Note: the PDK is modified. The flow below ran on ASAP7 with modified .lib files, in which the cells' delays, pin capacitances and power were randomly rescaled. The results are therefore not those of the original ASAP7. The other PDK files (.lef, .gds, wire RC) are unchanged.

`src/rtl/fir_stream_pkg.sv`:
```
// rtl/fir_stream_pkg.sv - shared types and arithmetic helpers for the FIR filter
package fir_pkg;

  typedef enum logic [1:0] {IDLE, MAC, OUT} state_t;

  function automatic int acc_w(input int data_w, input int coef_w, input int taps);
    return data_w + coef_w + $clog2(taps);
  endfunction

  // Clamp a wide signed value into the range of an out_w-bit signed number.
  function automatic logic signed [63:0] sat(input logic signed [63:0] v, input int out_w);
    logic signed [63:0] hi;
    logic signed [63:0] lo;
    hi = (64'sd1 <<< (out_w - 1)) - 64'sd1;
    lo = -hi - 64'sd1;
    if (v > hi) return hi;
    if (v < lo) return lo;
    return v;
  endfunction

endpackage

```
`src/rtl/fir_stream_if.sv`:
```
// rtl/fir_stream_if.sv - sample in/out streams plus coefficient write port
interface fir_stream_if #(
  parameter int DATA_W = 10,
  parameter int COEF_W = 8,
  parameter int OUT_W  = 11,
  parameter int ADDR_W = 4
);
  logic              s_valid;
  logic              s_ready;
  logic [DATA_W-1:0] s_data;
  logic              m_valid;
  logic              m_ready;
  logic [OUT_W-1:0]  m_data;
  logic              coef_we;
  logic [ADDR_W-1:0] coef_addr;
  logic [COEF_W-1:0] coef_wdata;
  logic              coef_ready;

  modport slave (
    input  s_valid, s_data, m_ready, coef_we, coef_addr, coef_wdata,
    output s_ready, m_valid, m_data, coef_ready
  );

  modport master (
    output s_valid, s_data, m_ready, coef_we, coef_addr, coef_wdata,
    input  s_ready, m_valid, m_data, coef_ready
  );
endinterface

```
`src/rtl/fir_stream_mac.sv`:
```
// rtl/fir_stream_mac.sv - shared multiplier/accumulator and round/shift/saturate stage
module fir_mac
  import fir_pkg::*;
#(
  parameter int DATA_W = 10,
  parameter int COEF_W = 8,
  parameter int TAPS   = 16,
  parameter int SHIFT  = 5,
  parameter int OUT_W  = 11,
  parameter int ROUND  = 1
) (
  input  logic                     clk,
  input  logic                     rst,
  input  logic                     clr,
  input  logic                     en,
  input  logic signed [DATA_W-1:0] x,
  input  logic signed [COEF_W-1:0] c,
  output logic signed [OUT_W-1:0]  y
);
  localparam int ACC_W  = acc_w(DATA_W, COEF_W, TAPS);
  localparam int RND_SH = (SHIFT > 0) ? SHIFT - 1 : 0;
  localparam logic signed [63:0] RND = (ROUND != 0 && SHIFT > 0) ? (64'sd1 <<< RND_SH) : 64'sd0;

  logic signed [DATA_W+COEF_W-1:0] prod;
  logic signed [ACC_W-1:0]         acc;
  logic signed [63:0]              r;

  assign prod = x * c;

  always_ff @(posedge clk) begin
    if (rst || clr) begin
      acc <= '0;
    end else if (en) begin
      acc <= acc + ACC_W'(prod);
    end
  end

  assign r = 64'(acc) + RND;
  assign y = OUT_W'(sat(r >>> SHIFT, OUT_W));

endmodule

```
`src/rtl/fir_stream.sv`:
```
// rtl/fir_stream.sv - time-multiplexed FIR: FSM, delay line, coefficient bank, handshakes
module fir_stream
  import fir_pkg::*;
#(
  parameter int DATA_W = 10,
  parameter int COEF_W = 8,
  parameter int TAPS   = 16,
  parameter int SHIFT  = 5,
  parameter int OUT_W  = 11,
  parameter int ROUND  = 1
) (
  input logic         clk,
  input logic         rst,
  fir_stream_if.slave bus
);
  localparam int AW = $clog2(TAPS);
  localparam int KW = $clog2(TAPS + 1);
  localparam logic [KW-1:0] K_LAST = KW'(TAPS);

  state_t state, state_n;
  logic [KW-1:0]            k;
  logic signed [DATA_W-1:0] x [TAPS];
  logic signed [COEF_W-1:0] c [TAPS];
  logic signed [DATA_W-1:0] x_sel;
  logic signed [COEF_W-1:0] c_sel;
  logic signed [OUT_W-1:0]  y;
  logic signed [OUT_W-1:0]  m_data_q;
  logic s_ready_q, coef_ready_q, m_valid_q;
  logic accept, coef_wr, acc_clr, acc_en, load_out;

  assign accept  = (state == IDLE) && bus.s_valid;
  assign coef_wr = bus.coef_we && coef_ready_q && (32'(bus.coef_addr) < TAPS);

  always_comb begin
    state_n  = state;
    acc_clr  = 1'b0;
    acc_en   = 1'b0;
    load_out = 1'b0;
    case (state)
      IDLE: if (bus.s_valid) begin
        state_n = MAC;
        acc_clr = 1'b1;
      end
      // One extra MAC cycle after the last product lets the output stage see the final sum.
      MAC: if (k == K_LAST) begin
        state_n  = OUT;
        load_out = 1'b1;
      end else begin
        acc_en = 1'b1;
      end
      OUT: if (bus.m_ready) state_n = IDLE;
      default: state_n = IDLE;
    endcase
  end

  always_ff @(posedge clk) begin
    if (rst) begin
      state        <= IDLE;
      k            <= '0;
      s_ready_q    <= 1'b1;
      coef_ready_q <= 1'b1;
      m_valid_q    <= 1'b0;
      m_data_q     <= '0;
    end else begin
      state        <= state_n;
      s_ready_q    <= (state_n == IDLE);
      coef_ready_q <= (state_n == IDLE);
      m_valid_q    <= (state_n == OUT);
      if (acc_clr) k <= '0;
      else if (acc_en) k <= k + KW'(1);
      if (load_out) m_data_q <= y;
    end
  end

  always_ff @(posedge clk) begin
    if (rst) begin
      for (int i = 0; i < TAPS; i++) begin
        x[i] <= '0;
        c[i] <= '0;
      end
    end else begin
      if (accept) begin
        x[0] <= bus.s_data;
        for (int i = 1; i < TAPS; i++) x[i] <= x[i-1];
      end
      if (coef_wr) c[bus.coef_addr] <= bus.coef_wdata;
    end
  end

  assign x_sel = (k < K_LAST) ? x[k[AW-1:0]] : '0;
  assign c_sel = (k < K_LAST) ? c[k[AW-1:0]] : '0;

  fir_mac #(
    .DATA_W(DATA_W), .COEF_W(COEF_W), .TAPS(TAPS),
    .SHIFT(SHIFT), .OUT_W(OUT_W), .ROUND(ROUND)
  ) u_mac (
    .clk(clk), .rst(rst), .clr(acc_clr), .en(acc_en),
    .x(x_sel), .c(c_sel), .y(y)
  );

  assign bus.s_ready    = s_ready_q;
  assign bus.coef_ready = coef_ready_q;
  assign bus.m_valid    = m_valid_q;
  assign bus.m_data     = m_data_q;

endmodule

```
`src/flat_wrapper.sv`:
```
// flat-port wrapper written by rule: the top's interface ports become plain ports
module fir_stream_flat import fir_pkg::*;
#(
  parameter int DATA_W = 10,
  parameter int COEF_W = 8,
  parameter int TAPS   = 16,
  parameter int SHIFT  = 5,
  parameter int OUT_W  = 11,
  parameter int ROUND  = 1
)
  (clk, rst, bus_s_valid, bus_s_data, bus_m_ready, bus_coef_we, bus_coef_addr, bus_coef_wdata, bus_s_ready, bus_m_valid, bus_m_data, bus_coef_ready);
  fir_stream_if #(.DATA_W(DATA_W), .COEF_W(COEF_W), .OUT_W(OUT_W), .ADDR_W((4))) bus_i ();
  input logic clk;
  input logic rst;
  input wire logic [$bits(bus_i.s_valid)-1:0] bus_s_valid;
  input wire logic [$bits(bus_i.s_data)-1:0] bus_s_data;
  input wire logic [$bits(bus_i.m_ready)-1:0] bus_m_ready;
  input wire logic [$bits(bus_i.coef_we)-1:0] bus_coef_we;
  input wire logic [$bits(bus_i.coef_addr)-1:0] bus_coef_addr;
  input wire logic [$bits(bus_i.coef_wdata)-1:0] bus_coef_wdata;
  output wire logic [$bits(bus_i.s_ready)-1:0] bus_s_ready;
  output wire logic [$bits(bus_i.m_valid)-1:0] bus_m_valid;
  output wire logic [$bits(bus_i.m_data)-1:0] bus_m_data;
  output wire logic [$bits(bus_i.coef_ready)-1:0] bus_coef_ready;
  assign bus_i.s_valid = bus_s_valid;
  assign bus_i.s_data = bus_s_data;
  assign bus_i.m_ready = bus_m_ready;
  assign bus_i.coef_we = bus_coef_we;
  assign bus_i.coef_addr = bus_coef_addr;
  assign bus_i.coef_wdata = bus_coef_wdata;
  assign bus_s_ready = bus_i.s_ready;
  assign bus_m_valid = bus_i.m_valid;
  assign bus_m_data = bus_i.m_data;
  assign bus_coef_ready = bus_i.coef_ready;
  fir_stream #(.DATA_W(DATA_W), .COEF_W(COEF_W), .TAPS(TAPS), .SHIFT(SHIFT), .OUT_W(OUT_W), .ROUND(ROUND)) u_core (.clk(clk), .rst(rst), .bus(bus_i));
endmodule
```
`config.mk`:
```
export PLATFORM = asap7
export DESIGN_NAME = fir_stream_flat
export DESIGN_NICKNAME = d
export VERILOG_FILES = /design/src/rtl/fir_stream_pkg.sv /design/src/rtl/fir_stream_if.sv /design/src/rtl/fir_stream_mac.sv /design/src/rtl/fir_stream.sv /design/src/flat_wrapper.sv
export SDC_FILE = /design/constraint.sdc
export NUM_CORES = 1
export LEC_CHECK = 0
export BC_NLDM_LIB_FILES = /design/modified/asap7sc7p5t_AO_RVT_FF_nldm_211120.lib /design/modified/asap7sc7p5t_INVBUF_RVT_FF_nldm_220122.lib /design/modified/asap7sc7p5t_OA_RVT_FF_nldm_211120.lib /design/modified/asap7sc7p5t_SIMPLE_RVT_FF_nldm_211120.lib /design/modified/asap7sc7p5t_SEQ_RVT_FF_nldm_220123.lib
export BUFFER_PORTS_ARGS = -buffer_cell BUFx2_ASAP7_75t_R
export CAP_MARGIN = 20
export CORE_MARGIN = 1
export CORE_UTILIZATION = 61
export CORNER = BC
export DETAILED_ROUTE_END_ITERATION = 10
export PLACE_DENSITY = 0.81
export SLEW_MARGIN = 20
export SYNTH_ARGS = -nofsm -noshare
export SYNTH_HDL_FRONTEND = slang
export SYNTH_SLANG_ARGS = --single-unit
export TNS_END_PERCENT = 10
```
`constraint.sdc`:
```
# times in ps, capacitances in fF
create_clock -name clk -period 1620 [get_ports clk]
set_input_delay 81 -clock clk [delete_from_list [all_inputs] [get_ports clk]]
set_output_delay 81 -clock clk [all_outputs]
set_load 5 [all_outputs]
```
`asap7_excerpts/config.mk`:
```
# From asap7/config.mk (excerpt)
# The design's config.mk overrides what is set with ?=.
export DONT_USE_CELLS          = *x1p*_ASAP7* *xp*_ASAP7*
export DONT_USE_CELLS          += SDF* ICG*
export IO_PLACER_H             ?= M4
export IO_PLACER_V             ?= M5
export MIN_ROUTING_LAYER       ?= M2
export MIN_CLK_ROUTING_LAYER   ?= M4
export MAX_ROUTING_LAYER       ?= M7
```
`asap7_excerpts/tech.lef`:
```
# From asap7/lef/asap7_tech_1x_201209.lef (excerpt)
LAYER M2
  TYPE ROUTING ;
  DIRECTION HORIZONTAL ;
  WIDTH 0.018 ;
  PITCH 0.045 0.036 ;
END M2
LAYER M3
  TYPE ROUTING ;
  DIRECTION VERTICAL ;
  PITCH 0.036 ;
  WIDTH 0.018 ;
END M3
LAYER M4
  TYPE ROUTING ;
  DIRECTION HORIZONTAL ;
  PITCH 0.048 ;
  WIDTH 0.024 ;
END M4
LAYER M5
  TYPE ROUTING ;
  DIRECTION VERTICAL ;
  PITCH 0.048 ;
  WIDTH 0.024 ;
END M5
LAYER M6
  TYPE ROUTING ;
  DIRECTION HORIZONTAL ;
  PITCH 0.064 ;
  WIDTH 0.032 ;
END M6
LAYER M7
  TYPE ROUTING ;
  DIRECTION VERTICAL ;
  PITCH 0.064 ;
  WIDTH 0.032 ;
  TYPE ROUTING ;
  DIRECTION VERTICAL ;
END M7
# From asap7/lef/asap7sc7p5t_28_R_1x_220121a.lef (excerpt)
SITE asap7sc7p5t
  CLASS CORE ;
  SIZE 0.054 BY 0.270 ;
END asap7sc7p5t
```
`asap7_excerpts/setRC.tcl`:
```
# From asap7/setRC.tcl (excerpt)
# Resistance in kohm and capacitance in fF, per um of wire. Final timing uses extracted values instead.
set_layer_rc -layer M2 -resistance 4.62311E-02 -capacitance 1.84542E-01
set_layer_rc -layer M3 -resistance 3.63251E-02 -capacitance 1.53955E-01
set_layer_rc -layer M4 -resistance 2.03083E-02 -capacitance 1.89434E-01
set_layer_rc -layer M5 -resistance 1.93005E-02 -capacitance 1.71593E-01
set_layer_rc -layer M6 -resistance 1.18619E-02 -capacitance 1.76146E-01
set_layer_rc -layer M7 -resistance 1.25311E-02 -capacitance 1.47030E-01
set_wire_rc -signal -resistance 3.23151E-02 -capacitance 1.73323E-01
set_wire_rc -clock -resistance 5.13971E-02 -capacitance 1.44549E-01
```
`asap7_excerpts/modified/cells.lib`:
```
/* Modified .lib (not the original ASAP7 values) */
/* Excerpt of the modified library that the flow read. Cells: for some kinds of gate, the type with
   the most instances after synthesis of the first run. Some cells of the worst setup path after
   synthesis of the first run are included. Delay tables are given for some arcs of that path, cut
   to the rows and columns near its slews and loads. Where several tables fit an arc's edges, the
   slowest sets its delay; tables that set no delay on this path are left out. The other tables are
   samples, cut to their first index points. Units and nominal conditions, the same in each file,
   are given once. Other cells, attributes and tables are omitted. */
/* /design/modified/asap7sc7p5t_AO_RVT_FF_nldm_211120.lib (modified) */
library (asap7sc7p5t_AO_RVT_FF_nldm_211120) {
  delay_model : table_lookup;
  capacitive_load_unit (1,ff);
  leakage_power_unit : "1pW";
  time_unit : "1ps";
  voltage_unit : "1V";
  nom_voltage : 0.77;
  lu_table_template (delay_template_7x7_x1) {
    variable_1 : input_net_transition;
    variable_2 : total_output_net_capacitance;
  }
  cell (AO211x2_ASAP7_75t_R) {
    area : 0.23328;
    pin (Y) {
      direction : output;
      function : "(A1 * A2) + (B) + (C)";
      max_capacitance : 92.16;
      timing () {
        related_pin : "A1";
        timing_sense : positive_unate;
        timing_type : combinational;
        cell_rise (delay_template_7x7_x1) {
          index_1 ("20, 40");
          index_2 ("1.44, 2.88");
          values ( \
            "22.938, 25.4168", \
            "27.6696, 30.1783" \
          );
        }
      }
    }
    pin (A1) {
      direction : input;
      capacitance : 1.07896;
      rise_capacitance : 1.06215;
      fall_capacitance : 1.07896;
    }
    pin (A2) {
      direction : input;
      capacitance : 1.02242;
      rise_capacitance : 1.01271;
      fall_capacitance : 1.02242;
    }
    pin (B) {
      direction : input;
      capacitance : 0.976087;
      rise_capacitance : 0.959545;
      fall_capacitance : 0.976087;
    }
    pin (C) {
      direction : input;
      capacitance : 1.01959;
      rise_capacitance : 1.01959;
      fall_capacitance : 1.01742;
    }
  }
  cell (AO21x1_ASAP7_75t_R) {
    area : 0.08748;
    leakage_power () {
      value : 58.2307;
    }
    pin (Y) {
      direction : output;
      function : "(A1 * A2) + (B)";
      max_capacitance : 46.08;
    }
    pin (A1) {
      direction : input;
      capacitance : 0.669609;
      rise_capacitance : 0.669609;
      fall_capacitance : 0.660525;
    }
    pin (A2) {
      direction : input;
      capacitance : 0.684907;
      rise_capacitance : 0.684907;
      fall_capacitance : 0.684721;
    }
    pin (B) {
      direction : input;
      capacitance : 0.68522;
      rise_capacitance : 0.676963;
      fall_capacitance : 0.68522;
    }
  }
}
/* /design/modified/asap7sc7p5t_INVBUF_RVT_FF_nldm_220122.lib (modified) */
library (asap7sc7p5t_INVBUF_RVT_FF_nldm_211120) {
  lu_table_template (delay_template_7x7_x1) {
    variable_1 : input_net_transition;
    variable_2 : total_output_net_capacitance;
  }
  cell (BUFx2_ASAP7_75t_R) {
    area : 0.0729;
    leakage_power () {
      value : 106.984;
    }
    pin (Y) {
      direction : output;
      function : "A";
      max_capacitance : 92.16;
    }
    pin (A) {
      direction : input;
      capacitance : 0.55396;
      rise_capacitance : 0.55396;
      fall_capacitance : 0.553638;
    }
  }
  cell (BUFx3_ASAP7_75t_R) {
    area : 0.08748;
    pin (Y) {
      direction : output;
      function : "A";
      max_capacitance : 92.16;
      timing () {
        related_pin : "A";
        timing_sense : positive_unate;
        timing_type : combinational;
        cell_rise (delay_template_7x7_x1) {
          index_1 ("10, 20, 40");
          index_2 ("2.88, 5.76, 11.52");
          values ( \
            "13.8909, 16.6045, 21.5932", \
            "16.4453, 19.1707, 24.119", \
            "19.8608, 22.6169, 27.6519" \
          );
        }
      }
    }
    pin (A) {
      direction : input;
      capacitance : 0.665772;
      rise_capacitance : 0.665631;
      fall_capacitance : 0.665772;
    }
  }
  cell (INVx1_ASAP7_75t_R) {
    area : 0.04374;
    leakage_power () {
      value : 24.136;
    }
    pin (Y) {
      direction : output;
      function : "!A";
      max_capacitance : 46.08;
      timing () {
        related_pin : "A";
        timing_sense : negative_unate;
        timing_type : combinational;
        cell_rise (delay_template_7x7_x1) {
          index_1 ("5, 10, 20");
          index_2 ("0.72, 1.44");
          values ( \
            "7.77357, 10.7294", \
            "9.98574, 13.2463", \
            "13.1164, 17.4474" \
          );
        }
      }
    }
    pin (A) {
      direction : input;
      capacitance : 0.765762;
      rise_capacitance : 0.765719;
      fall_capacitance : 0.765762;
    }
  }
}
/* /design/modified/asap7sc7p5t_OA_RVT_FF_nldm_211120.lib (modified) */
library (asap7sc7p5t_OA_RVT_FF_nldm_211120) {
  lu_table_template (delay_template_7x7_x1) {
    variable_1 : input_net_transition;
    variable_2 : total_output_net_capacitance;
  }
  cell (OA211x2_ASAP7_75t_R) {
    area : 0.11664;
    leakage_power () {
      value : 109.87;
    }
    pin (Y) {
      direction : output;
      function : "(A1 * B * C) + (A2 * B * C)";
      max_capacitance : 92.16;
      timing () {
        related_pin : "B";
        timing_sense : positive_unate;
        timing_type : combinational;
        when : "(A1 * !A2 * C)";
        cell_rise (delay_template_7x7_x1) {
          index_1 ("5, 10");
          index_2 ("1.44, 2.88");
          values ( \
            "21.9838, 25.1449", \
            "23.1052, 26.2653" \
          );
        }
      }
    }
    pin (A1) {
      direction : input;
      capacitance : 0.541166;
      rise_capacitance : 0.536639;
      fall_capacitance : 0.541166;
    }
    pin (A2) {
      direction : input;
      capacitance : 0.570419;
      rise_capacitance : 0.570067;
      fall_capacitance : 0.570419;
    }
    pin (B) {
      direction : input;
      capacitance : 0.437017;
      rise_capacitance : 0.437017;
      fall_capacitance : 0.430291;
    }
    pin (C) {
      direction : input;
      capacitance : 0.447261;
      rise_capacitance : 0.447261;
      fall_capacitance : 0.439142;
    }
  }
}
/* /design/modified/asap7sc7p5t_SIMPLE_RVT_FF_nldm_211120.lib (modified) */
library (asap7sc7p5t_SIMPLE_RVT_FF_nldm_250407) {
  lu_table_template (delay_template_7x7) {
    variable_1 : input_net_transition;
    variable_2 : total_output_net_capacitance;
  }
  power_lut_template (power_template_7x7) {
    variable_1 : input_transition_time;
    variable_2 : total_output_net_capacitance;
  }
  cell (AND3x1_ASAP7_75t_R) {
    area : 0.08748;
    cell_leakage_power : 50.941;
    leakage_power () {
      value : 50.941;
    }
    pin (Y) {
      direction : output;
      function : "(A * B * C)";
      max_capacitance : 46.08;
      timing () {
        related_pin : "A";
        timing_sense : positive_unate;
        timing_type : combinational;
        cell_rise (delay_template_7x7) {
          index_1 ("5, 10");
          index_2 ("0.72, 1.44");
          values ( \
            "16.3551, 19.0132", \
            "17.659, 20.3023" \
          );
        }
      }
    }
    pin (A) {
      direction : input;
      capacitance : 0.705588;
      rise_capacitance : 0.704616;
      fall_capacitance : 0.705588;
    }
    pin (B) {
      direction : input;
      capacitance : 0.661443;
      rise_capacitance : 0.661443;
      fall_capacitance : 0.649378;
    }
    pin (C) {
      direction : input;
      capacitance : 0.69705;
      rise_capacitance : 0.69705;
      fall_capacitance : 0.684156;
    }
  }
  cell (FAx1_ASAP7_75t_R) {
    area : 0.20412;
    cell_leakage_power : 139.613;
    leakage_power () {
      value : 139.613;
    }
    pin (CON) {
      direction : output;
      function : "(!A * !B) + (!A * !CI) + (!B * !CI)";
      max_capacitance : 46.08;
      timing () {
        related_pin : "A";
        timing_sense : negative_unate;
        timing_type : combinational;
        cell_rise (delay_template_7x7) {
          index_1 ("5, 10");
          index_2 ("0.72, 1.44, 2.88");
          values ( \
            "20.2264, 25.6694, 36.4359", \
            "22.1766, 27.6379, 38.4363" \
          );
        }
      }
      internal_power () {
        related_pin : "CI";
        rise_power (power_template_7x7) {
          index_1 ("5, 10, 20");
          index_2 ("0.72, 1.44");
          values ( \
            "0.513054, 0.516588", \
            "0.505504, 0.511045", \
            "0.493624, 0.501706" \
          );
        }
      }
    }
    pin (SN) {
      direction : output;
      function : "(A * B * !CI) + (A * !B * CI) + (!A * B * CI) + (!A * !B * !CI)";
      max_capacitance : 46.08;
    }
    pin (A) {
      direction : input;
      capacitance : 2.57453;
      rise_capacitance : 2.57453;
      fall_capacitance : 2.57216;
    }
    pin (B) {
      direction : input;
      capacitance : 2.82489;
      rise_capacitance : 2.82077;
      fall_capacitance : 2.82489;
    }
    pin (CI) {
      direction : input;
      capacitance : 2.08063;
      rise_capacitance : 2.07779;
      fall_capacitance : 2.08063;
    }
  }
  cell (NAND2x1_ASAP7_75t_R) {
    area : 0.08748;
    cell_leakage_power : 68.6414;
    leakage_power () {
      value : 68.6414;
    }
    pin (Y) {
      direction : output;
      function : "(!A) + (!B)";
      max_capacitance : 46.08;
      internal_power () {
        related_pin : "B";
        rise_power (power_template_7x7) {
          index_1 ("5, 10");
          index_2 ("0.72, 1.44, 2.88");
          values ( \
            "0.282301, 0.308647, 0.332752", \
            "0.257475, 0.280333, 0.306919" \
          );
        }
      }
    }
    pin (A) {
      direction : input;
      capacitance : 0.971082;
      rise_capacitance : 0.971082;
      fall_capacitance : 0.940779;
    }
    pin (B) {
      direction : input;
      capacitance : 0.972495;
      rise_capacitance : 0.971046;
      fall_capacitance : 0.972495;
    }
  }
  cell (NAND3x1_ASAP7_75t_R) {
    area : 0.16038;
    pin (Y) {
      direction : output;
      function : "(!A) + (!B) + (!C)";
      max_capacitance : 46.08;
      timing () {
        related_pin : "B";
        timing_sense : negative_unate;
        timing_type : combinational;
        cell_rise (delay_template_7x7) {
          index_1 ("10, 20, 40");
          index_2 ("0.72, 1.44");
          values ( \
            "13.9916, 16.6353", \
            "17.9729, 20.9039", \
            "23.8982, 27.6621" \
          );
        }
      }
    }
    pin (A) {
      direction : input;
      capacitance : 1.27861;
      rise_capacitance : 1.27464;
      fall_capacitance : 1.27861;
    }
    pin (B) {
      direction : input;
      capacitance : 1.24376;
      rise_capacitance : 1.24376;
      fall_capacitance : 1.20337;
    }
    pin (C) {
      direction : input;
      capacitance : 1.20007;
      rise_capacitance : 1.20007;
      fall_capacitance : 1.15534;
    }
  }
  cell (NOR2x1_ASAP7_75t_R) {
    area : 0.08748;
    cell_leakage_power : 40.3682;
    leakage_power () {
      value : 40.3682;
    }
    pin (Y) {
      direction : output;
      function : "(!A * !B)";
      max_capacitance : 46.08;
      timing () {
        related_pin : "A";
        timing_sense : negative_unate;
        timing_type : combinational;
        cell_rise (delay_template_7x7) {
          index_1 ("5, 10, 20");
          index_2 ("0.72, 1.44");
          values ( \
            "8.78647, 11.2328", \
            "10.3647, 12.8891", \
            "12.398, 15.4077" \
          );
        }
      }
    }
    pin (A) {
      direction : input;
      capacitance : 1.14391;
      rise_capacitance : 1.10539;
      fall_capacitance : 1.14391;
    }
    pin (B) {
      direction : input;
      capacitance : 1.1594;
      rise_capacitance : 1.1594;
      fall_capacitance : 1.15734;
    }
  }
  cell (OR3x1_ASAP7_75t_R) {
    area : 0.08748;
    cell_leakage_power : 90.2803;
    leakage_power () {
      value : 90.2803;
    }
    pin (Y) {
      direction : output;
      function : "(A) + (B) + (C)";
      max_capacitance : 46.08;
      timing () {
        related_pin : "A";
        timing_sense : positive_unate;
        timing_type : combinational;
        cell_fall (delay_template_7x7) {
          index_1 ("20, 40");
          index_2 ("1.44, 2.88");
          values ( \
            "28.3265, 33.2252", \
            "33.5484, 38.5733" \
          );
        }
      }
    }
    pin (A) {
      direction : input;
      capacitance : 0.634084;
      rise_capacitance : 0.634084;
      fall_capacitance : 0.632893;
    }
    pin (B) {
      direction : input;
      capacitance : 0.594791;
      rise_capacitance : 0.583416;
      fall_capacitance : 0.594791;
    }
    pin (C) {
      direction : input;
      capacitance : 0.62688;
      rise_capacitance : 0.614168;
      fall_capacitance : 0.62688;
    }
  }
  cell (XNOR2x2_ASAP7_75t_R) {
    area : 0.16038;
    cell_leakage_power : 196.044;
    leakage_power () {
      value : 196.044;
    }
    pin (Y) {
      direction : output;
      function : "(A * B) + (!A * !B)";
      max_capacitance : 92.16;
      timing () {
        related_pin : "A";
        timing_sense : non_unate;
        timing_type : combinational;
        cell_rise (delay_template_7x7) {
          index_1 ("5, 10");
          index_2 ("1.44, 2.88, 5.76");
          values ( \
            "34.2132, 37.9545, 44.6713", \
            "36.1197, 39.8698, 46.5798" \
          );
        }
      }
    }
    pin (A) {
      direction : input;
      capacitance : 1.04977;
      rise_capacitance : 1.04356;
      fall_capacitance : 1.04977;
    }
    pin (B) {
      direction : input;
      capacitance : 0.98391;
      rise_capacitance : 0.98391;
      fall_capacitance : 0.89067;
    }
  }
}
/* /design/modified/asap7sc7p5t_SEQ_RVT_FF_nldm_220123.lib (modified) */
library (asap7sc7p5t_SEQ_RVT_FF_nldm_220123) {
  lu_table_template (delay_template_7x7) {
    variable_1 : input_net_transition;
    variable_2 : total_output_net_capacitance;
  }
  power_lut_template (passive_power_template_7x1) {
    variable_1 : input_transition_time;
  }
  cell (DFFHQNx1_ASAP7_75t_R) {
    area : 0.2916;
    leakage_power () {
      value : 176.317;
    }
    pin (QN) {
      direction : output;
      function : "IQN";
      max_capacitance : 46.08;
      timing () {
        related_pin : "CLK";
        timing_sense : non_unate;
        timing_type : rising_edge;
        cell_rise (delay_template_7x7) {
          index_1 ("5, 10");
          index_2 ("0.72, 1.44, 2.88, 5.76");
          values ( \
            "37.1304, 40.7948, 46.7862, 56.8145", \
            "38.8606, 42.4812, 48.4794, 58.5302" \
          );
        }
      }
    }
    pin (CLK) {
      direction : input;
      capacitance : 0.495909;
      rise_capacitance : 0.491577;
      fall_capacitance : 0.495909;
      internal_power () {
        when : "(!D * !QN)";
        fall_power (passive_power_template_7x1) {
          index_1 ("5, 10, 20");
          values ( \
            "1.00002, 0.991943, 0.984759" \
          );
        }
      }
    }
    pin (D) {
      direction : input;
      capacitance : 0.590282;
      rise_capacitance : 0.590282;
      fall_capacitance : 0.588293;
    }
    ff (IQN,IQNN) {
      clocked_on : "CLK";
      next_state : "!D";
    }
  }
}
```
Results with the modified .lib:
Yosys cells after proc, flatten, opt, wreduce, memory -nomap -nowiden
Memories as Yosys holds them, arrays and structs flattened. A register that Yosys moved wholly into a read port is not among the register bits.
Index checks and enable logic that the tools add are counted.
{"block": "op_classes", "multipliers": 1, "order_cmp": 3, "n_addsub": 3, "n_mux": 50, "eq_ne": 4, "reduce_logical": 7, "bitwise_logic": 16}
{"cell": "two-way mux 10 bit", "n": 17}
{"cell": "two-way mux 11 bit", "n": 4}
{"cell": "adder 22 x 6 -> 23 bit, second input constant", "n": 1}
{"cell": "adder 22 x 18 -> 22 bit", "n": 1}
{"cell": "two-way mux 4 bit", "n": 5}
{"cell": "> comparator 18 x 11 -> 1 bit, second input constant", "n": 1}
{"cell": "less-than comparator 18 x 11 -> 1 bit, second input constant", "n": 1}
{"cell": "multiplier 10 x 8 -> 18 bit", "n": 1}
{"cell": "two-way mux 1 bit", "n": 18}
{"cell": "two-way mux 8 bit", "n": 2}
{"cell": "bitwise OR 1 bit", "n": 16}
{"cell": "OR reduction 8 bit", "n": 1}
{"cell": "two-way mux 2 bit", "n": 3}
{"cell": "case mux 2 bit (3 select lines)", "n": 1}
{"cell": "adder 5 x 1 -> 5 bit, second input constant", "n": 1}
{"cell": "equality test 5 bit, second input constant", "n": 1}
{"cell": "less-than comparator 5 bit, second input constant", "n": 1}
{"cell": "equality test 2 bit, second input constant", "n": 2}
{"cell": "logical NOT 2 bit", "n": 2}
{"cell": "equality test 2 x 1 -> 1 bit, second input constant", "n": 1}
{"cell": "logical AND 1 bit", "n": 2}
{"cell": "OR reduction 2 bit", "n": 1}
{"cell": "logical OR 1 bit", "n": 1}
{"block": "word_totals", "memories": 2, "input_bits": 27, "ramBits": 288, "output_inout_bits": 14, "wordCells": 92, "reg_bits": 42}
{"name": "u_core.x", "depth": 16, "word_bits": 10, "read_ports": 16, "rd_clocked_by_memory_dff": 1, "wr": 16, "line": "fir_stream.sv:22", "text": "logic signed [DATA_W-1:0] x [TAPS];"}
{"name": "u_core.c", "depth": 16, "word_bits": 8, "read_ports": 1, "rd_clocked_by_memory_dff": 1, "wr": 16, "line": "fir_stream.sv:23", "text": "logic signed [COEF_W-1:0] c [TAPS];"}

Logic depth before layout (Yosys ltp)
Gate-level depths: netlist of the first run.
{"block": "logic_depth", "depth_word": 6, "mapped_depth": 36, "mapped_depth_nobuf": 28}

By module
Synthesis of the first run repeated with hierarchy kept, for this count alone.
{"block": "unflattened", "hier_cells": 2292, "area_unflattened_um2": 293.145}
{"module": "fir_stream", "area_each_um2": 213.655, "n_inst": 1, "seq_area_each_um2": 90.688, "cells_per_inst": 1611}
{"module": "fir_mac", "area_each_um2": 79.490, "n_inst": 1, "seq_area_each_um2": 6.415, "cells_per_inst": 681}

Worst setup path before layout of the first run
Ideal clock, no wire load.
{"block": "synth_path", "path_type": "register to register", "startpoint": "register with a tool-made name", "endpoint": "register u_core.u_mac.acc[21]", "stages_incl_launch_ff": 36, "n_path_buf": 9, "t_required_ps": 1603.4, "slack_ps": 457.9, "t_arrival_ps": 1145.5, "setup_ps": 16.6, "synth_period_minus_slack_ps": 1162.1, "cell_sequence": "DFFHQNx1 > BUFx6f > BUFx6f > BUFx3 > BUFx3 > BUFx2 > BUFx2 > BUFx2 > BUFx2 > NAND2x1 > OA211x2 > OA21x2 > AO21x1 > AO21x1 > BUFx2 > NAND2x1 > FAx1 > FAx1 > XOR2x2 > FAx1 > XOR2x2 > FAx1 > INVx1 > FAx1 > OA31x2 > OA31x2 > OA31x2 > OA21x2 > AO221x1 > OA211x2 > OA21x2 > AOI211x1 > OR3x1 > AO221x1 > NAND3x1 > AO211x2"}
{"element": "end signal: assignment", "line": "fir_stream_mac.sv:34", "text": "acc <= acc + ACC_W'(prod);"}
{"element": "end: declaration", "line": "fir_stream_mac.sv:25", "text": "logic signed [ACC_W-1:0] acc;"}

Use of the excerpt's cells after synthesis of the first run
{"cell": "INVx1", "n": 353, "total_area_um2": 15.440}
{"cell": "DFFHQNx1", "n": 333, "total_area_um2": 97.103}
{"cell": "NAND2x1", "n": 194, "total_area_um2": 16.971}
{"cell": "OA211x2", "n": 145, "total_area_um2": 16.913}
{"cell": "BUFx2", "n": 143, "total_area_um2": 10.425}
{"cell": "AO21x1", "n": 123, "total_area_um2": 10.760}
{"cell": "OR3x1", "n": 115, "total_area_um2": 10.060}
{"cell": "FAx1", "n": 92, "total_area_um2": 18.779}
{"cell": "XNOR2x2", "n": 55, "total_area_um2": 8.821}
{"cell": "AND3x1", "n": 46, "total_area_um2": 4.024}
{"cell": "NOR2x1", "n": 38, "total_area_um2": 3.324}
{"cell": "BUFx3", "n": 14, "total_area_um2": 1.225}
{"cell": "NAND3x1", "n": 13, "total_area_um2": 2.085}
{"cell": "AO211x2", "n": 7, "total_area_um2": 1.633}
{"cell": "types not in the excerpt (28)", "n": 580, "total_area_um2": 70.640}
{"cell": "all cells", "n": 2251, "total_area_um2": 288.203}

Cell delays on the worst setup path before layout of the first run
Ideal clock, no wire load.
{"block": "synth_path_start", "path_type": "register to register", "launch_clk_at_ps": 0.0}
{"cell": "DFFHQNx1", "pins": "CLK -> QN", "edge_in_out": "rise -> rise", "in_slew_ps": 0.0, "output_load_fF": 1.95, "cell_delay_ps": 41.2, "t_out_ps": 41.2}
{"cell": "BUFx6f", "pins": "A -> Y", "edge_in_out": "rise -> rise", "in_slew_ps": 22.4, "output_load_fF": 9.10, "cell_delay_ps": 18.0, "t_out_ps": 59.2}
{"cell": "BUFx6f", "pins": "A -> Y", "edge_in_out": "rise -> rise", "in_slew_ps": 12.1, "output_load_fF": 9.37, "cell_delay_ps": 15.8, "t_out_ps": 75.0}
{"cell": "BUFx3", "pins": "A -> Y", "edge_in_out": "rise -> rise", "in_slew_ps": 12.0, "output_load_fF": 8.05, "cell_delay_ps": 19.1, "t_out_ps": 94.1}
{"cell": "BUFx3", "pins": "A -> Y", "edge_in_out": "rise -> rise", "in_slew_ps": 18.0, "output_load_fF": 6.95, "cell_delay_ps": 19.7, "t_out_ps": 113.8}
{"cell": "BUFx2", "pins": "A -> Y", "edge_in_out": "rise -> rise", "in_slew_ps": 16.1, "output_load_fF": 7.88, "cell_delay_ps": 23.8, "t_out_ps": 137.6}
{"cell": "BUFx2", "pins": "A -> Y", "edge_in_out": "rise -> rise", "in_slew_ps": 24.7, "output_load_fF": 7.26, "cell_delay_ps": 24.8, "t_out_ps": 162.4}
{"cell": "BUFx2", "pins": "A -> Y", "edge_in_out": "rise -> rise", "in_slew_ps": 23.2, "output_load_fF": 5.64, "cell_delay_ps": 22.5, "t_out_ps": 184.9}
{"cell": "BUFx2", "pins": "A -> Y", "edge_in_out": "rise -> rise", "in_slew_ps": 18.7, "output_load_fF": 9.71, "cell_delay_ps": 26.8, "t_out_ps": 211.6}
{"cell": "NAND2x1", "pins": "B -> Y", "edge_in_out": "rise -> fall", "in_slew_ps": 29.8, "output_load_fF": 0.43, "cell_delay_ps": 9.2, "t_out_ps": 220.8}
{"cell": "OA211x2", "pins": "B -> Y", "edge_in_out": "fall -> fall", "in_slew_ps": 12.2, "output_load_fF": 0.62, "cell_delay_ps": 28.8, "t_out_ps": 249.6}
{"cell": "OA21x2", "pins": "A1 -> Y", "edge_in_out": "fall -> fall", "in_slew_ps": 10.1, "output_load_fF": 0.69, "cell_delay_ps": 18.5, "t_out_ps": 268.0}
{"cell": "[... 13 more ...]"}
{"cell": "OA31x2", "pins": "A3 -> Y", "edge_in_out": "rise -> rise", "in_slew_ps": 73.8, "output_load_fF": 1.61, "cell_delay_ps": 35.4, "t_out_ps": 912.4}
{"cell": "OA31x2", "pins": "A2 -> Y", "edge_in_out": "rise -> rise", "in_slew_ps": 12.3, "output_load_fF": 1.52, "cell_delay_ps": 23.8, "t_out_ps": 936.2}
{"cell": "OA31x2", "pins": "A2 -> Y", "edge_in_out": "rise -> rise", "in_slew_ps": 12.4, "output_load_fF": 1.17, "cell_delay_ps": 23.1, "t_out_ps": 959.2}
{"cell": "OA21x2", "pins": "A1 -> Y", "edge_in_out": "rise -> rise", "in_slew_ps": 9.9, "output_load_fF": 1.73, "cell_delay_ps": 19.5, "t_out_ps": 978.7}
{"cell": "AO221x1", "pins": "A2 -> Y", "edge_in_out": "rise -> rise", "in_slew_ps": 10.7, "output_load_fF": 0.44, "cell_delay_ps": 18.2, "t_out_ps": 997.0}
{"cell": "OA211x2", "pins": "B -> Y", "edge_in_out": "rise -> rise", "in_slew_ps": 7.5, "output_load_fF": 0.64, "cell_delay_ps": 20.8, "t_out_ps": 1017.8}
{"cell": "OA21x2", "pins": "B -> Y", "edge_in_out": "rise -> rise", "in_slew_ps": 8.8, "output_load_fF": 3.36, "cell_delay_ps": 22.2, "t_out_ps": 1040.0}
{"cell": "AOI211x1", "pins": "B -> Y", "edge_in_out": "rise -> fall", "in_slew_ps": 15.8, "output_load_fF": 0.63, "cell_delay_ps": 8.4, "t_out_ps": 1048.4}
{"cell": "OR3x1", "pins": "A -> Y", "edge_in_out": "fall -> fall", "in_slew_ps": 29.0, "output_load_fF": 2.21, "cell_delay_ps": 33.3, "t_out_ps": 1081.7}
{"cell": "AO221x1", "pins": "C -> Y", "edge_in_out": "fall -> fall", "in_slew_ps": 18.5, "output_load_fF": 1.75, "cell_delay_ps": 25.3, "t_out_ps": 1107.1}
{"cell": "NAND3x1", "pins": "B -> Y", "edge_in_out": "fall -> rise", "in_slew_ps": 13.5, "output_load_fF": 1.06, "cell_delay_ps": 16.7, "t_out_ps": 1123.7}
{"cell": "AO211x2", "pins": "A1 -> Y", "edge_in_out": "rise -> rise", "in_slew_ps": 21.3, "output_load_fF": 0.59, "cell_delay_ps": 21.8, "t_out_ps": 1145.5}
{"block": "synth_path_end", "t_arrival_ps": 1145.5, "t_required_ps": 1603.4, "slack_ps": 457.9}

Results with the modified .lib:
==> results of run 1 <==
-- logic make-up (layout without fill, tap and decap cells) --
logic type | count (synthesis) | after routing | synth area share [%]
flops | 333 | 333 | 33.7
compound gates | 702 | 702 | 29.1
fa+ha+maj | 98 | 98 | 6.79
simple gates | 521 | 521 | 16.4
buf+inv | 521 | 449 | 9.81
xor+xnor | 76 | 76 | 4.25
-- cell type report --
| type | instances | area [sq um] | share of cell area, % |
|---|---|---|---|
| multi-input cells | 1397 | 163 | 55.6 |
| flip-flops and latches | 333 | 97.1 | 33.1 |
| inverters | 356 | 15.6 | 5.33 |
| clock buffers | 26 | 6.59 | 2.25 |
| repair buffers | 59 | 5.12 | 1.75 |
| well taps | 160 | 4.67 | 1.59 |
| clock inverters | 8 | 1.09 | 0.373 |
-- power by group through the flow --
stage / clock network (mW) / registers [mW] / logic, mW
6_report: 0.241 / 0.444 / 0.251
5_1_grt: 0.252 / 0.444 / 0.261
4_1_cts: 0.243 / 0.445 / 0.250
3_5_place_dp: 0 / 0.459 / 0.250
3_3_place_gp: 0 / 0.458 / 0.247
2_1_floorplan: 0 / 0.455 / 0.237
-- critical path: stages (launching register included) --
cell	delay, ps
DFFHQNx3	119
BUFx6f	47
OA211x2	47
OR3x1	23
OA211x2	29
AO21x1	32
NAND2x1	35
FAx1	85
FAx1	97
XOR2x2	64
FAx1	145
XOR2x2	80
FAx1	52
INVx1	31
FAx1	54
OA31x2	37
OA31x2	25
OA31x2	25
OA21x2	21
AO221x1	19
OA211x2	21
OA21x2	23
AOI211x1	9
OR3x1	35
AO221x1	26
NAND3x1	18
AO211x2	22
-- flip-flops by register name, indices dropped and copies added (netlist names), named ones only --
signal              flops
u_core.bus.m_data      11
u_core.bus.m_valid      1
u_core.bus.s_ready      1
u_core.c              128
u_core.k                5
u_core.state            1
u_core.u_mac.acc       22
u_core.x              160
-- per-layer routing --
metal / routed length (microns) / vias up / GRT usage [%]
M2: 1950 / 10500 / 27.4
M1: - / 7201 / -
M5: 83 / 2 / 1.30
M4: 511 / 63 / 1.74
M6: 0 / 2 / 0
M7: 2 / - / 0.0398
M3: 2600 / 1052 / 22.9
-- cell usage in the layout, fill, tap and decap left out, types with 18 or more instances in the layout --
| master | instances |
|---|---|
| INVx1 | 353 |
| FAx1 | 92 |
| BUFx16f | 18 |
| AOI211x1 | 18 |
| XNOR2x2 | 55 |
| BUFx2 | 41 |
| OAI22x1 | 118 |
| OA211x2 | 145 |
| OAI21x1 | 86 |
| AO22x1 | 44 |
| OR2x2 | 48 |
| DFFHQNx1 | 331 |
| AND3x1 | 46 |
| NOR2x1 | 37 |
| AND2x2 | 44 |
| AO21x1 | 123 |
| NAND2x1 | 193 |
| OR3x1 | 115 |
| OA21x2 | 119 |
-- worst paths after layout --
check	startpoint	cells after the start	slack, ps	to
hold / removal	bus_s_data[6]	2	25	u_core.x[0][6]
hold reg to reg	u_core.x[8][5]	1	34	u_core.x[9][5]
setup / recovery	flip-flop	26	338	u_core.u_mac.acc[21]
setup reg to reg	flip-flop	26	338	u_core.u_mac.acc[21]
-- through the flow --
stage	cell area (sq um)	instances	setup WS, ps	utilization, %	power, mW
floorplan	288	2251	458	-	0.692
global placement	285	2304	382	60.8	0.705
detailed placement	285	2304	364	60.8	0.708
CTS	293	2338	367	62.5	0.938
global route	293	2339	316	62.5	0.957
finish	293	2339	338	62.5	0.937
==> flow_metrics.py, run 1 <==
metrics = {
    "drt": {
        "postRouteAntennaNets": 0,
        "drt_wl_total_mm": 5.15,
        "detailedRoute.firstIterationViolations": 469,
        "wire_length_per_cell_microns": 2.20,
        "num_vias": 18900,
        "avgViaCountPerCell": 8.06,
        "drcViolationCount": 0,
        "number_of_iterations_in_the_first_detailed_routing_pass": 4,
    },
    "power_and_ir_drop": {
        "netSwitchingFraction_pct": 26.7,
        "sequentialPowerShare_pct": 47.4,
        "power.clock.fraction_pct": 25.7,
        "power_per_cell_area_mw_per_mm2": 3190,
        "share_comb_of_total_power_pct": 26.8,
        "power.internal_mw": 0.686,
        "total_net_switching_power_mw": 0.250,
        "cellLeakagePower_nw": 203,
        "vdd_drop_max_mv": 2.35,
    },
    "global_routing": {
        "largest_net_degree_at_the_start_of_global_routing": 100,
        "globalRoute.totalOverflow": 0,
        "grt.total_usage_pct": 11.0,
        "wire_length_of_the_first_global_routing_pass_mm": 8.37,
        "number_of_global_route_vias_before_repair": 17200,
    },
    "synthesis": {
        "yosys.cell_types.count": 42,
        "synth_top_cells_by_area": "DFFHQNx1 (34%), FAx1 (6.5%), OAI22x1 (6.0%)",
        "mappedNetlistNets": 2370,
        "synth_top_cell_by_area": "DFFHQNx1",
        "number_of_cells_produced_by_synthesis": 2251,
        "synth_async_sr_flop_share_pct": 0,
        "ys_ff_latch": 333,
        "ys_seq_area_share_pct": 33.7,
        "post-synth-top-area-fraction_pct": 33.7,
        "synth_commonest_cells": "INVx1 (353), DFFHQNx1 (333), NAND2x1 (194), OA211x2 (145), BUFx2 (143)",
        "synth.yosys.warnings": 1,
        "cell_with_the_most_instances_after_synthesis": "INVx1",
        "mappedNetlistArea_sq_um": 288,
        "syn-mean-instance-area_sq_um": 0.128,
        "ys_dominant_reg_cell": "DFFHQNx1",
    },
    "timing": {
        "report.final.slew_viol_count": 0,
        "relative_max_transition_margin_pct": 13.9,
        "timing_hold_violations_final": 0,
        "fin_worst_skew_ps": 10.2,
        "achievable_frequency_mhz": 780,
        "rsz0062_at_grt": "no",
        "tightestPinTransition_ps": 275,
        "timing.final.crit_period_ps": 1282,
        "setup_total_negative_slack_ps": 0,
        "setup-violations-final": 0,
        "share_of_the_cycle_needed_by_the_critical_path_after_routing_pct": 79.1,
        "hold_slack_ps": 25.1,
    },
    "floorplanning": {
        "dieWidth_microns": 23.7,
        "fp.dieH_microns": 23.7,
        "fp-row-count": 80,
        "design.die.area_sq_um": 563,
        "io_pins": 41,
        "fp.coreArea_sq_um": 469,
        "initial_core_util_pct": 61.5,
    },
    "worst_hold_path": {
        "hp-class": "primary input to flip-flop",
    },
    "clocking": {
        "cts_tree": "done",
        "hold_fix_buffers_cts": 0,
        "worst_skew_pair.late_latency_ps": 68,
        "worst_setup_hold_path_clk_slew_ps": 13,
        "ctsHtreeMaxLevel": 1,
        "cts_inserted_buffers": 19,
        "clock_path_buffers": 3,
        "number_of_cells_upsized_or_downsized_after_cts": 0,
        "number_of_clock_sinks": 333,
        "cts.repair_timing.setup_buffer_count": 0,
        "ctsRootBufferMaster": "BUFx8",
    },
    "cells_and_area": {
        "drive_above_1_share_pct": 25.4,
        "final_nets": 2285,
        "nFillCells": 2265,
        "antenna-diode-count": 0,
        "layout-area-overhead-vs-synth_pct": 1.73,
    },
    "placed_design": {
        "dp_hpwl_mm": 3.51,
        "place.gp.congestion": 0.566,
        "place.port_buffers": 40,
    },
    "worst_setup_path": {
        "cp_max_fo": 75,
        "cp-end-kind": "flip-flop",
        "crit_required_ps": 1675,
        "worst_setup_path_type": "flip-flop to flip-flop",
        "critical_path_arrival_ps": 1337,
        "setup.worst_path.start_class": "flip-flop",
    },
    "run": {
        "drv.max_cap_violation_count": 0,
    },
    "status": {
        "outcome": "complete, no violations",
    },
}
Note: power is estimated with default switching activity, not from simulation.
==> run 2: changes to the inputs <==
- CORE_UTILIZATION: 61 -> 57
- PLACE_DENSITY: 0.81 -> 0.8
- clock period: 1620 -> 1105 ps (I/O delays scaled with it)
Results with the modified .lib:
==> flow_metrics.py, run 2 (same netlist as run 1, synthesis figures left out) <==
metrics = {
    "floorplanning": {
        "fp.dieH_microns": 24.5,
        "initial_core_util_pct": 58.1,
        "fp.coreArea_sq_um": 496,
        "design.die.area_sq_um": 600,
        "io_pins": 41,
        "dieWidth_microns": 24.5,
        "fp-row-count": 82,
    },
    "cells_and_area": {
        "final_nets": 2326,
        "reg.largest.list": "u_core.x: 160 flops, u_core.c: 128 flops, u_core.u_mac.acc: 22 flops",
        "drive_above_1_share_pct": 26.8,
        "max_reg_flops": 160,
        "antenna-diode-count": 0,
        "fin_area_sq_um": 297,
        "layout-area-overhead-vs-synth_pct": 3.00,
        "registers.top_by_ff_count": "u_core.x",
        "most_common_cell_after_layout_fill_and_taps_aside": "INVx1",
        "fin_cells": 2383,
        "layout_common_cells": "INVx1 (353), DFFHQNx1 (331), NAND2x1 (191)",
    },
    "timing": {
        "setup-violations-final": 0,
        "setup_total_negative_slack_ps": 0,
        "relative_max_transition_margin_pct": 22.7,
        "fin_worst_skew_ps": 8.59,
        "achievable_frequency_mhz": 927,
        "report.final.slew_viol_count": 0,
        "timing.final.crit_period_ps": 1078,
        "timing_hold_violations_final": 0,
        "share_of_the_cycle_needed_by_the_critical_path_after_routing_pct": 97.6,
        "rsz0062_at_grt": "yes",
        "tightestPinTransition_ps": 247,
    },
    "drt": {
        "avgViaCountPerCell": 8.05,
        "number_of_iterations_in_the_first_detailed_routing_pass": 4,
        "detailedRoute.firstIterationViolations": 486,
        "drcViolationCount": 0,
        "drt_wl_total_mm": 5.33,
        "postRouteAntennaNets": 0,
        "num_vias": 19200,
        "wire_length_per_cell_microns": 2.24,
    },
    "worst_setup_path": {
        "critical_path_arrival_ps": 1132,
        "setup.worst_path.start_class": "flip-flop",
        "worst_setup_path_type": "flip-flop to flip-flop",
        "rr_worst_depth": 30,
        "cp-end-kind": "flip-flop",
        "crit_required_ps": 1159,
        "slowest_stage_delay_on_critical_path_ps": 87,
        "critPathSlowestCell": "FAx1",
        "timing.critical_path.mode_cell": "FAx1",
        "cp_max_fo": 18,
    },
    "clocking": {
        "worst_setup_hold_path_clk_slew_ps": 12,
        "worst_skew_pair.late_latency_ps": 67,
        "cts_tree": "done",
        "clock_path_buffers": 3,
        "cts_inserted_buffers": 19,
        "ctsHtreeMaxLevel": 1,
        "ctsRootBufferMaster": "BUFx8",
        "number_of_clock_sinks": 333,
    },
    "status": {
        "outcome": "complete, no violations",
    },
    "global_routing": {
        "number_of_global_route_vias_before_repair": 17400,
        "grt.total_usage_pct": 10.8,
        "globalRoute.totalOverflow": 0,
        "wire_length_of_the_first_global_routing_pass_mm": 8.63,
        "largest_net_degree_at_the_start_of_global_routing": 105,
    },
    "power_and_ir_drop": {
        "vdd_drop_max_mv": 1.86,
        "power_per_cell_area_mw_per_mm2": 4620,
        "report.power.total_mw": 1.37,
        "cellLeakagePower_nw": 210,
    },
    "worst_hold_path": {
        "worstHoldPathCells": 2,
        "hp-class": "primary input to flip-flop",
    },
    "placed_design": {
        "place.gp.congestion": 0.557,
        "placement.cell_area_sq_um": 288,
        "place.port_buffers": 40,
        "place.detailed.instances": 2328,
        "dp_hpwl_mm": 3.70,
    },
    "run": {
        "drv.max_cap_violation_count": 0,
    },
}
-- run 2: routing by layer --
metal | GRT usage (%) | wire length (microns) | vias up
M6 | 0 | 0 | 2
M3 | 22.4 | 2670 | 1081
M4 | 1.91 | 588 | 75
M1 | - | - | 7281
M5 | 1.31 | 91 | 2
M2 | 26.8 | 1980 | 10700
M7 | 0 | 2 | -
-- run 2: stage by stage --
step / setup slack (ps) / hold slack (ps) / util (%)
CTS: 11.2 / 2.55 / 59.6
global route: -2.49 / 3.17 / 59.8
finish: 26.8 / 4.30 / 59.8
global placement: -19.0 / 39.1 / 58.0
floorplan: 0.964 / 38.7 / -
detailed placement: -39.5 / 39.5 / 58.0
-- run 2: power by group --
part | internal [mW] | switching, mW | leakage (nW)
Clock | 0.180 | 0.161 | 7.75
Combinational | 0.179 | 0.201 | 138
Sequential | 0.640 | 0.00864 | 64.3
Total | 0.999 | 0.371 | 210
-- run 2: worst max-delay path, delay by kind of cell (launching register included) --
family,cells,cell delay (ps)
buffers and inverters,5,122
AOI/OAI and AO/OA,13,310
and+or+nand+nor,5,112
adders and majority gates,5,316
DFF,1,74
xor gates and xnor gates,2,113
-- run 2: final timing paths --
kind / from / endpoint / slack [ps]
hold reg to reg: u_core.x[5][9] / u_core.x[6][9] / 33
setup reg to reg: flip-flop / u_core.u_mac.acc[21] / 27
setup / recovery: flip-flop / u_core.u_mac.acc[21] / 27
hold / removal: bus_s_data[1] / u_core.x[0][1] / 4
-- run 2: repair_timing --
action | 4_1_cts | 5_1_grt
gates resized for setup | 0 | 0
gates cloned | 0 | 0
hold endpoints to repair | 9 | 0
setup buffers | 5 | 6
hold buffers | 9 | 0
endpoints found under the setup margin | 2 | 3
pin swaps | 4 | 2
-- run 2: layout make-up --
cell class	count	area, sq um
sequential	333	97.1
multi-input combinational	1397	163
clock inverter	9	0.948
clock buffer	24	6.11
tap	164	4.78
timing repair buffer	100	9.19
fill	2395	199
inverter	356	15.6
==> run 3: changes to the inputs <==
- REMOVE_ABC_BUFFERS: unset -> 1
- SKIP_CTS_REPAIR_TIMING: unset -> 1
Results with the modified .lib:
==> flow_metrics.py, run 3 (same netlist as run 1, synthesis figures left out) <==
metrics = {
    "clocking": {
        "worst_setup_hold_path_clk_slew_ps": 14,
        "ctsRootBufferMaster": "BUFx8",
        "cts_tree": "done",
        "worst_skew_pair.late_latency_ps": 66,
        "number_of_clock_sinks": 333,
        "cts_inserted_buffers": 19,
        "clock_path_buffers": 3,
        "ctsHtreeMaxLevel": 1,
    },
    "cells_and_area": {
        "nFillCells": 2444,
        "registers.top_by_ff_count": "u_core.x",
        "final_nets": 2320,
        "layout_common_cells": "INVx1 (353), DFFHQNx1 (331), NAND2x1 (193)",
        "drive_above_1_share_pct": 26.5,
        "antenna-diode-count": 0,
        "max_reg_flops": 160,
        "reg.largest.list": "u_core.x: 160 flops, u_core.c: 128 flops, u_core.u_mac.acc: 22 flops",
        "most_common_cell_after_layout_fill_and_taps_aside": "INVx1",
        "layout-area-overhead-vs-synth_pct": 2.72,
    },
    "worst_hold_path": {
        "hp-class": "primary input to flip-flop",
        "worstHoldPathCells": 3,
    },
    "placed_design": {
        "place.gp.congestion": 0.571,
        "place.port_buffers": 40,
        "dp_hpwl_mm": 3.59,
    },
    "worst_setup_path": {
        "worst_setup_path_type": "flip-flop to flip-flop",
        "cp_max_fo": 30,
        "critPathSlowestCell": "FAx1",
        "crit_required_ps": 1161,
        "critical_path_arrival_ps": 1148,
        "timing.critical_path.mode_cell": "FAx1",
        "slowest_stage_delay_on_critical_path_ps": 114,
        "cp-end-kind": "flip-flop",
        "reg2reg_slack_ps": 13,
        "setup.worst_path.start_class": "flip-flop",
        "rr_worst_depth": 28,
    },
    "floorplanning": {
        "initial_core_util_pct": 58.1,
        "fp.coreArea_sq_um": 496,
        "dieWidth_microns": 24.5,
        "io_pins": 41,
        "fp-row-count": 82,
        "fp.dieH_microns": 24.5,
        "design.die.area_sq_um": 600,
    },
    "drt": {
        "postRouteAntennaNets": 0,
        "drt_wl_total_mm": 5.14,
        "drcViolationCount": 0,
        "wire_length_per_cell_microns": 2.16,
        "number_of_iterations_in_the_first_detailed_routing_pass": 4,
        "m2_length_mm": 1.92,
        "detailedRoute.firstIterationViolations": 505,
        "detailroute.wirelength.m3_mm": 2.59,
        "route.m4.wl_microns": 532,
        "avgViaCountPerCell": 7.98,
        "num_vias": 19000,
    },
    "timing": {
        "share_of_the_cycle_needed_by_the_critical_path_after_routing_pct": 98.8,
        "report.final.slew_viol_count": 0,
        "timing_hold_violations_final": 0,
        "rsz0062_at_grt": "yes",
        "fin_worst_skew_ps": 8.66,
        "setup_total_negative_slack_ps": 0,
        "setup-violations-final": 0,
        "achievable_frequency_mhz": 916,
        "hold_slack_ps": 10.3,
        "tightestPinTransition_ps": 254,
        "relative_max_transition_margin_pct": 20.6,
        "timing.final.crit_period_ps": 1092,
    },
    "power_and_ir_drop": {
        "cellLeakagePower_nw": 208,
        "vdd_drop_max_mv": 2.22,
        "power_per_cell_area_mw_per_mm2": 4630,
    },
    "run": {
        "drv.max_cap_violation_count": 0,
    },
    "global_routing": {
        "grt.total_usage_pct": 10.5,
        "globalRoute.totalOverflow": 0,
        "largest_net_degree_at_the_start_of_global_routing": 70,
        "wire_length_of_the_first_global_routing_pass_mm": 8.43,
        "number_of_global_route_vias_before_repair": 17500,
    },
    "status": {
        "outcome": "complete, no violations",
    },
}
## run 3: changes by cell type in the layout (fill, tap and decap cells not counted), sizes merged
cell and delta:
BUF -4, INV -2
## run 3: area by class of cell
class,count,area [sq um],share of cell area (%)
clock buffers,26,6.50,2.20
multi-input cells,1397,163,55.0
flip-flops and latches,333,97.1,32.8
well taps,164,4.78,1.62
inverters,356,15.6,5.27
repair buffers,94,8.21,2.77
clock inverters,7,0.816,0.276
## run 3: final timing paths
path              startpoint              endpoint
max                flip-flop  u_core.u_mac.acc[21]
min            bus_s_data[5]        u_core.x[0][5]
max reg2reg        flip-flop  u_core.u_mac.acc[21]
min reg2reg  u_core.x[12][1]       u_core.x[13][1]
## run 3: power breakdown
part           leakage, nW  switching (mW)  internal [mW]
registers             64.3         0.00817          0.640
clock network         8.14           0.158          0.190
logic                  135           0.199          0.176
## run 3: metal layers
layer / track usage (%) / share of wire [%] / vias to the layer above
M7: 0 / 0 / -
M6: 0 / 0 / 0
M5: 1.30 / 1.8 / 0
M4: 1.74 / 10 / 69
M3: 22.0 / 50 / 1027
M2: 25.6 / 37 / 10600
M1: - / - / 7270
## run 3: critical path, delay by kind of cell (launching register included)
family | cells | cell delay, ps
XOR/XNOR | 1 | 54
adder cells (fa/ha/maj) | 5 | 395
AO/OA/AOI/OAI | 13 | 317
AND/OR/NAND/NOR | 6 | 164
buffers and inverters | 3 | 77
flip-flops | 1 | 64
## run 3: metrics by stage
stage | instances | worst slack (ps) | power [mW] | area (sq um) | utilization, %
after floorplan | 2086 | -708 | 1.05 | 276 | -
after global placement | 2330 | -14.8 | 1.04 | 288 | 58.0
after detailed placement | 2330 | -28.1 | 1.04 | 288 | 58.0
after CTS | 2363 | -22.5 | 1.37 | 295 | 59.4
after global routing | 2377 | -16.3 | 1.40 | 296 | 59.7
final | 2377 | 12.9 | 1.37 | 296 | 59.7
